<file path="src/rtl/uv_arb_wrr.sv">
// Registered round-robin / weighted round-robin / fixed-priority arbiter.
// A grant is locked until the owner completes a transaction (ack & last) and its credit is spent.
module uv_arb_wrr #(
  parameter  int WIDTH = 4,
  parameter  int CNT_W = 4,
  localparam int IDX_W = (WIDTH > 1) ? $clog2(WIDTH) : 1
) (
  input  logic                   clk,
  input  logic                   rst_n,
  input  logic [1:0]             mode,
  input  logic [WIDTH*CNT_W-1:0] weight,
  input  logic [WIDTH-1:0]       req,
  input  logic                   ack,
  input  logic                   last,
  output logic [WIDTH-1:0]       grant,
  output logic [IDX_W-1:0]       grant_idx,
  output logic                   grant_vld
);

  typedef enum logic {
    IDLE  = 1'b0,
    GRANT = 1'b1
  } state_t;

  state_t             state_reg, state_next;
  logic [WIDTH-1:0]   ptr_reg, ptr_next;
  logic [CNT_W-1:0]   credit_reg, credit_next;
  logic [WIDTH-1:0]   grant_reg, grant_next;
  logic [IDX_W-1:0]   grant_idx_reg, grant_idx_next;
  logic               fixed_reg, fixed_next;

  logic [CNT_W-1:0]   weight_arr [WIDTH];
  logic [2*WIDTH-1:0] req_dbl;
  logic [2*WIDTH-1:0] rr_dbl;
  logic [WIDTH-1:0]   rr_oh;
  logic [WIDTH-1:0]   fp_oh;
  logic [WIDTH-1:0]   win_oh;
  logic [IDX_W-1:0]   win_idx;
  logic [CNT_W-1:0]   win_weight;
  logic               is_fixed;

  genvar gi;
  generate
    for (gi = 0; gi < WIDTH; gi++) begin : g_weight
      assign weight_arr[gi] = weight[gi*CNT_W +: CNT_W];
    end
  endgenerate

  // Circular search from the pointer: subtracting the one-hot pointer from the
  // doubled request vector clears everything below the first request at/after it.
  assign req_dbl  = {req, req};
  assign rr_dbl   = req_dbl & ~(req_dbl - {{WIDTH{1'b0}}, ptr_reg});
  assign rr_oh    = rr_dbl[WIDTH-1:0] | rr_dbl[2*WIDTH-1:WIDTH];
  assign fp_oh    = req & (~req + {{(WIDTH-1){1'b0}}, 1'b1});
  assign is_fixed = (mode == 2'd2);
  assign win_oh   = is_fixed ? fp_oh : rr_oh;

  always_comb begin
    win_idx = '0;
    for (int i = 0; i < WIDTH; i++) begin
      if (win_oh[i]) win_idx = IDX_W'(i);
    end
  end

  assign win_weight = weight_arr[win_idx];

  always_comb begin
    state_next     = state_reg;
    ptr_next       = ptr_reg;
    credit_next    = credit_reg;
    grant_next     = grant_reg;
    grant_idx_next = grant_idx_reg;
    fixed_next     = fixed_reg;
    case (state_reg)
      IDLE: begin
        if (|req) begin
          state_next     = GRANT;
          grant_next     = win_oh;
          grant_idx_next = win_idx;
          fixed_next     = is_fixed;
          if (mode == 2'd1 && win_weight != '0) credit_next = win_weight;
          else                                  credit_next = CNT_W'(1);
        end
      end
      GRANT: begin
        if (ack && last) begin
          if (credit_reg > CNT_W'(1) && |(req & grant_reg)) begin
            credit_next = credit_reg - CNT_W'(1);
          end else begin
            state_next  = IDLE;
            grant_next  = '0;
            credit_next = '0;
            // Owner goes to the back of the queue; fixed priority leaves the pointer alone.
            if (!fixed_reg) ptr_next = {grant_reg[WIDTH-2:0], grant_reg[WIDTH-1]};
          end
        end
      end
      default: state_next = IDLE;
    endcase
  end

  always_ff @(posedge clk) begin
    if (!rst_n) begin
      state_reg     <= IDLE;
      ptr_reg       <= {{(WIDTH-1){1'b0}}, 1'b1};
      credit_reg    <= '0;
      grant_reg     <= '0;
      grant_idx_reg <= '0;
      fixed_reg     <= 1'b0;
    end else begin
      state_reg     <= state_next;
      ptr_reg       <= ptr_next;
      credit_reg    <= credit_next;
      grant_reg     <= grant_next;
      grant_idx_reg <= grant_idx_next;
      fixed_reg     <= fixed_next;
    end
  end

  assign grant     = grant_reg;
  assign grant_idx = grant_idx_reg;
  assign grant_vld = |grant_reg;

endmodule

</file>
<file path="config.mk">
export PLATFORM = asap7
export DESIGN_NAME = uv_arb_wrr
export DESIGN_NICKNAME = d
export VERILOG_FILES = /design/src/rtl/uv_arb_wrr.sv
export SDC_FILE = /design/constraint.sdc
export NUM_CORES = 1
export LEC_CHECK = 0
export BUFFER_PORTS_ARGS = -buffer_cell BUFx2_ASAP7_75t_R
export CORE_MARGIN = 1.2
export CORE_UTILIZATION = 48
export CORNER = BC
export DETAILED_ROUTE_END_ITERATION = 16
export MAX_ROUTING_LAYER = M5
export PLACE_DENSITY = 0.83
export SLEW_MARGIN = 10
export SYNTH_ARGS = -nofsm -noshare
export SYNTH_HDL_FRONTEND = slang
export SYNTH_SLANG_ARGS = --single-unit
</file>
<file path="constraint.sdc">
# times in ps, capacitances in fF
create_clock -name clk -period 240 [get_ports clk]
set_clock_uncertainty 10 [all_clocks]
set_input_delay 12 -clock clk [delete_from_list [all_inputs] [get_ports clk]]
set_output_delay 12 -clock clk [all_outputs]
set_load 1 [all_outputs]
</file>
==> results of run 1 <==
## per-stage QoR
step | power, mW | setup slack (ps) | utilization | setup TNS, ps | hold WS, ps
global placement | 0.248 | -35.3 | 0.637 | -132 | 28.1
CTS | 0.306 | -43.8 | 0.649 | -153 | 0.305
finish | 0.308 | -46.7 | 0.658 | -170 | 0.126
floorplan | 0.218 | -35.1 | - | -133 | 5.30
global route | 0.319 | -55.3 | 0.658 | -225 | 0.959
detailed placement | 0.250 | -41.5 | 0.637 | -163 | 28.2
## cell usage after synthesis (all sizes together)
master / number / area share
MAJ: 1 / 0.0077
OAI21: 1 / 0.0068
OAI22: 4 / 0.034
AO21: 8 / 0.041
DFFHQN: 16 / 0.27
OR4: 2 / 0.012
AND3: 8 / 0.041
OA21: 11 / 0.066
AO32: 1 / 0.0068
FA: 2 / 0.024
AO221: 9 / 0.077
XNOR2: 3 / 0.028
OR2: 4 / 0.020
OA211: 7 / 0.048
NAND2: 13 / 0.073
AND4: 2 / 0.012
NOR2: 4 / 0.020
BUF: 5 / 0.026
AO22: 3 / 0.025
INV: 17 / 0.047
AOI22: 2 / 0.017
AOI221: 2 / 0.024
AOI21: 3 / 0.020
OR3: 1 / 0.0051
AND2: 8 / 0.044
## logic make-up (layout without fill, tap and decap cells)
| kind of cell | count (synthesis) | count (layout) |
|---|---|---|
| xor+xnor | 3 | 3 |
| buf+inv | 22 | 68 |
| fa+ha+maj | 3 | 3 |
| flops | 16 | 16 |
| compound gates | 51 | 51 |
| simple gates | 42 | 42 |
## report_power, final
group	internal [mW]	switching (mW)	leakage (nW)
clock	0.0269	0.0324	0.217
combinational	0.0712	0.0569	10.8
sequential	0.111	0.0100	2.56
## metal layers
| metal | vias to the layer above | GRT usage | share of wire | wire length [um] |
|---|---|---|---|---|
| M7 | - | - | 0 | 0 |
| M6 | 0 | - | 0 | 0 |
| M5 | 0 | 0.0236 | 0.060 | 23 |
| M4 | 27 | 0.0198 | 0.063 | 24 |
| M3 | 83 | 0.164 | 0.54 | 207 |
| M2 | 773 | 0.136 | 0.33 | 127 |
| M1 | 585 | - | - | - |
## area by class of cell
type	instances	area [um^2]	share of cell area
Clock buffer	4	0.335	0.0153
Inverter	17	0.802	0.0365
Multi-Input combinational cell	99	11.3	0.515
Sequential cell	16	4.67	0.212
Tap cell	42	1.22	0.0558
Timing Repair Buffer	47	3.63	0.165
## worst min-delay path, stage by stage
cell and delay (ps):
BUFx2_ASAP7_75t_R 11, AOI221x1_ASAP7_75t_R 8, OA21x2_ASAP7_75t_R 15, AOI221x1_ASAP7_75t_R 10
## how the worst max path moves through the flow
stage | startpoint | to | slack [ps] | cells past startpoint
final | ptr_reg[0] | credit_reg[0] | -47 | 11
after global routing | ptr_reg[0] | credit_reg[0] | -55 | 11
after CTS | ptr_reg[0] | credit_reg[0] | -44 | 11
after detailed placement | ptr_reg[0] | credit_reg[0] | -41 | 11
after global placement | ptr_reg[0] | credit_reg[0] | -35 | 11
after floorplan | ptr_reg[0] | credit_reg[0] | -35 | 11
## repair_timing
item,CTS,global route
pin swaps,0,1
endpoints found under the hold margin,9,0
hold buffers,1,0
setup endpoints to repair,6,8
setup buffers,0,2
gates resized for setup,0,2
==> run summary, run 1 <==
The final reports fail on setup timing. The final number of hold-violating endpoints came out at 0. For this run, the total global-route usage over all layers was measured as 0.0931.

The placed instance count is 218. The worst setup margin came out at -46.7 ps. The first global-routing pass estimated about 640 um of wire.

For this run, the slowest stage of the critical path takes between 40 and 50 ps. In this design, the largest share of critical-path delay is due to compound AO/OA/AOI/OAI gates. Of the total synthesized cell area, the portion taken by XOR and XNOR cells is 0.0282. The startpoint identified for the worst register-to-register timing path is ptr_reg[0]. The synthesized netlist occupies a cell area of 17.1 um^2. The start-to-end type of the worst setup path is reg2reg. Setup repair after global routing could not meet its margin everywhere. The final critical-path share of the clock period is 1.19. The weighted congestion at the end of routability-driven global placement came out at approximately 0.56. The layout cell share with drive strength beyond 1 is 0.514. For this run, the register share of the synthesized area comes to 0.273.

The post-detailed-route via-to-cell ratio is between 6 and 7. The number of global-route vias before repair came out at 1460. The post-synthesis sequential element count came out at 16. The count of boundary I/O pins came out at 33. Counting along the longest clock path gives a buffer depth of 2. VDD sags by at most slightly below 9000 uV. Entering global routing, the biggest net connects 16 pins.

The number of cell instances on the worst register-to-register path is 11. The power per unit of standard cell area is roughly 14000 nW/um^2. The total of max-cap violations is 0. In the layout the commonest cells are BUFx2_ASAP7_75t_R, DFFHQNx1_ASAP7_75t_R, INVx1_ASAP7_75t_R, BUFx3_ASAP7_75t_R. The endpoint identified for the worst register-to-register timing path is credit_reg[0]. Clock latency on the worst-skew pair, taken at its later pin, is 32 ps. The tree is rooted in a BUFx2_ASAP7_75t_R. The leakage dissipation is roughly 14 nW. The post-layout net count came out at 212. The signal on the critical path passes through OR2x2, FAx1, INVx1, FAx1, OA21x2, OA21x2, AND2x4, AO221x1, AO22x2, OR4x1, AOI221x1. Synthesis handed over a netlist of ~140 instances. The sort of element at the start of the critical path is a flop. The residual overflow from global routing is 0. Detailed routing inserted a total of between 1000 and 1500 vias. Before antenna repair, the detailed router went through 3 iterations. Setup violations remaining at the end of the flow were counted as 6. The number of antenna diodes came out at 0.

Counting the fill cells in the layout gives 178. Once layout is complete, the cells apart from fillers number roughly 230. The largest fanout of any net on the critical path came out at 4. The critical path arrival came out at 299 ps. The total clock buffers created by CTS is 3. The achievable frequency came out at about 3500 MHz. The buffer and inverter count on the worst path is 1. The worst hold path was traced through 4 stages. The width of the die is between 8 and 9 um.

The number of antenna-violating nets in the routed design is 0. In the routed design, unresolved DRC markers number 0. The transition time at the pin with the least slew margin is 56.2 ps.

The worst setup slack for register-to-register paths came out at -47 ps. The adder-cell share of the synthesized area came out at 0.0316. The count of final max-slew check failures is 0. The estimated wirelength of the detail-placed design came out at roughly 330 um. The largest individual stage delay along the critical path comes from the cell DFFHQNx1_ASAP7_75t_R. The vertical extent of the die is around 8.4 um.

The count of standard-cell rows came out at 21. The launch point of the worst hold path is weight[12]. The synthesized-area fraction occupied by and/or/nand/nor cells is 0.229. The initial core utilization is 0.512.

The number of buffers added on ports is 32. The average cell area after synthesis is ~0.12 um^2. Measured against its own limit, the worst slew margin works out to 0.824. The TritonCTS clock tree is done. The routed wirelength normalized by instance count is 1.70 um.

The die covers around 70 um^2. The clock transition at the register clock pins on the worst setup and hold paths after CTS came out at about 21 ps. The net count after synthesis is about 170. The iteration-0 DRC count of the detailed router is 43. For this block, the routed nets add up to ~380 um of wire. The synthesis-to-layout area growth came out at 28.6%. The area fraction in compound gates after synthesis came out at 0.365. The number of clock sinks came out at 16. The distinct cell type count after synthesis is 32. The flow ran to the end, but the final reports show violations.

Data on the critical path is required at its endpoint by 252 ps. Once placement finished, the instance area stood at between 20 and 25 um^2. The end point of the most critical hold path is credit_reg[0]. Leaving out fill and tap cells, the most frequent cell in the layout is BUFx2_ASAP7_75t_R. The CTS H-tree depth is 1. STA classifies the critical path endpoint as a flop. The routed design could run at a clock period as short as about 290 ps. The kind of path behind the tightest hold check is in2reg. The floorplan core area came out at 33.4 um^2.

The number of synthesis warnings came out at 1. Summing all non-filler instances in the final layout gives an area of about 22 um^2. After synthesis, the largest family of logic cells by area is compound AO/OA/AOI/OAI gates.
Note: power is estimated with default switching activity, not from simulation.
==> run 2: changes to the inputs <==
--- a/config.mk
+++ b/config.mk
@@ -7,11 +7,11 @@
 export LEC_CHECK = 0
 export BUFFER_PORTS_ARGS = -buffer_cell BUFx2_ASAP7_75t_R
 export CORE_MARGIN = 1.2
-export CORE_UTILIZATION = 48
+export CORE_UTILIZATION = 58
 export CORNER = BC
 export DETAILED_ROUTE_END_ITERATION = 16
 export MAX_ROUTING_LAYER = M5
-export PLACE_DENSITY = 0.83
+export PLACE_DENSITY = 0.92
 export SLEW_MARGIN = 10
 export SYNTH_ARGS = -nofsm -noshare
 export SYNTH_HDL_FRONTEND = slang
==> constraint.sdc (replaced) <==
# times in ps, capacitances in fF
create_clock -name clk -period 330 [get_ports clk]
set_clock_uncertainty 10 [all_clocks]
set_input_delay 16.5 -clock clk [delete_from_list [all_inputs] [get_ports clk]]
set_output_delay 16.5 -clock clk [all_outputs]
set_load 1 [all_outputs]
==> run 2 against run 1 <==
Compared with the run above:
- the run now ends clean
- largest cell class unchanged
- combinational power fell by 33%
- first-iteration DRC count down 30%
- critical endpoint unchanged
- critical path depth stayed put
- register-to-register slack better by 85 ps
- worst hold slack gained 9.0 ps
- die area fell by 12%
- non-clock buffer count decreased by 14
- clock-buffer cell count shrank 1
==> run summary, run 2 (synthesized netlist as in run 1, its figures left out) <==
The routed wirelength normalized by instance count is between 1.5 and 2 um. The weighted congestion at the end of routability-driven global placement came out at 0.536. The number of clock sinks came out at 16.

The clock reaches the later pin of the worst-skew pair after approximately 32 ps. The number of buffers added on ports is 32. The clock root buffer is BUFx2_ASAP7_75t_R. Entering global routing, the biggest net connects 16 pins.

In the routed layout, each cell is associated on average with a via count of about 7. The family with the most delay on the worst path is compound AO/OA/AOI/OAI gates. The kind of path behind the tightest hold check is in2reg. Walking the worst path, the cells encountered are OR2x2, FAx1, INVx1, FAx1, OA21x2, OA21x2, AND2x4, AO221x1, AO22x2, OR4x1, AOI221x1. The region available for standard cell placement spans approximately 27 um^2. The number of cell instances on the worst register-to-register path is 11. Across the run, the number of max-cap violations was 0.

The die area is 61.2 um^2. The worst register-to-register path ends at credit_reg[0]. The maximum buffer depth of the clock tree is 2. The endpoint class of the critical path is a flop. On the critical path, the stage with the largest delay is an instance of DFFHQNx1_ASAP7_75t_R.

The clock transition at the register clock pins on the worst setup and hold paths after CTS is roughly 20 ps. The global-route wire length before repair is 609 um. The start-to-end type of the worst setup path is reg2reg.

The final instance area is roughly 20 um^2. The final number of hold-violating endpoints came out at 0. The final sum of negative setup slack came out at 0 ps. TritonCTS built the clock tree. The power per unit of standard cell area came out at 10200 nW/um^2.

In the final layout, the share of cells above drive strength 1 is 0.458. The floorplan has 19 rows. The worst-case hold slack came out at between 9 and 10 ps.

On the worst path, the slowest cell contributes a delay of slightly below 40 ps. The count of boundary I/O pins came out at 33. The path with the worst hold slack has its endpoint at credit_reg[0]. The synthesis-to-layout area growth came out at 19.3%.

The initial core utilization is 0.623. The sort of element at the start of the critical path is a flop. The die is 7.83 um tall. The number of global-route vias before repair came out at ~1300.

In this run, the number of DRC markers left after iteration 0 of detailed routing was 30. IR analysis of the VDD net gives a maximum drop of 4560 uV. After detailed placement, the total cell area comes to 20.1 um^2. The total routing resource utilization after global routing is 0.102. The count of final max-slew check failures is 0. The buffer and inverter count on the worst path came out at 1. Setup violations remaining at the end of the flow were counted as 0.

At the worst endpoint, the arrival time is between 300 and 400 ps. In the layout the commonest cells are BUFx2_ASAP7_75t_R, DFFHQNx1_ASAP7_75t_R, INVx1_ASAP7_75t_R, NAND2x1_ASAP7_75t_R, OA21x2_ASAP7_75t_R. Setup repair after global routing left no endpoint under its margin. In this run the most critical hold path is launched from weight[12]. The transition time at the pin with the least slew margin came out at around 57 ps. The headroom to the max-slew limit is 0.822. In this run, CTS created clock tree buffers numbering 3. The final critical-path share of the clock period came out at 0.883. The required time at the worst-slack endpoint came out at between 300 and 400 ps. The beginning of the worst register-to-register path is ptr_reg[0]. For this run the aggregate overflow at the end of global routing stands at 0. The run finished with clean final reports. The post-layout net count came out at between 150 and 200. Leaving out fill and tap cells, the most frequent cell in the layout is BUFx2_ASAP7_75t_R.

The CTS H-tree depth is 1. The detailed-routing iteration count for the pre-antenna-repair pass came out at 2. The width of the die is ~8 um.

The detailed-route DRC error count is 0. In this run the remaining antenna-violating nets after routing total 0. The leakage dissipation is 12.1 nW. The number of antenna diodes is 0. The achievable frequency is roughly 3400 MHz. The routed design could run at a clock period as short as 291 ps. At the end of the flow the core is filled with cells to 0.743.

The worst hold path stage count came out at 4. The largest fanout of any net on the critical path is 6. The count of vias placed by the detailed router came out at around 1400. The detailed-route wire length is about 380 um.

The worst setup slack for register-to-register paths is about 39 ps. Detailed placement ended at an HPWL of ~310 um.
run 2: cell types whose count changed in the layout (fill, tap and decap cells not counted):
cell                before  now
AO21x2_ASAP7_75t_R       1    0
BUFx4f_ASAP7_75t_R       1    0
AND3x4_ASAP7_75t_R       1    0
AND3x1_ASAP7_75t_R       7    8
BUFx3_ASAP7_75t_R       14    0
AO21x1_ASAP7_75t_R       7    8
run 2: metal layers:
layer	wire [um]	vias up	GRT usage
M3	179	99	0.158
M1	-	556	-
M5	11	0	0.0240
M6	0	0	-
M7	0	-	-
M4	34	16	0.0145
M2	154	768	0.184
run 2: stage by stage:
step	cells	setup WS, ps	power (mW)
global placement	202	43.6	0.174
floorplan	137	54.9	0.159
global route	206	25.7	0.214
finish	206	38.6	0.208
CTS	206	40.8	0.208
detailed placement	202	37.4	0.175
run 2: power by group:
group          internal, mW  leakage, nW  switching (mW)
logic                0.0450         9.41          0.0402
clock network        0.0124        0.130          0.0222
registers            0.0808         2.56         0.00727
run 2: worst max path at each step:
stage / slack, ps / cells after the start / endpoint / from
3_3_place_gp: 44 / 12 / credit_reg[3] / req[0]
2_1_floorplan: 55 / 11 / credit_reg[0] / ptr_reg[0]
4_1_cts: 41 / 11 / credit_reg[0] / ptr_reg[0]
5_1_grt: 26 / 11 / credit_reg[0] / ptr_reg[0]
3_5_place_dp: 37 / 12 / credit_reg[3] / req[0]
6_report: 39 / 11 / credit_reg[0] / ptr_reg[0]
run 2: area by class of cell:
class,instances,area [um^2]
multi-input cells,99,11.2
fillers,142,7.06
flip-flops and latches,16,4.67
repair buffers,33,2.41
well taps,38,1.11
inverters,17,0.802
clock buffers,3,0.219
run 2: tightest hold or removal path, delay by kind of cell:
| kind | cells | cell delay (ps) |
|---|---|---|
| buffers and inverters | 1 | 11 |
| AO/OA/AOI/OAI | 3 | 35 |
run 2: repair_timing:
action	in CTS	in global routing
hold buffers	1	0
hold endpoints to repair	5	0
setup buffers	0	0
gates resized for setup	0	0
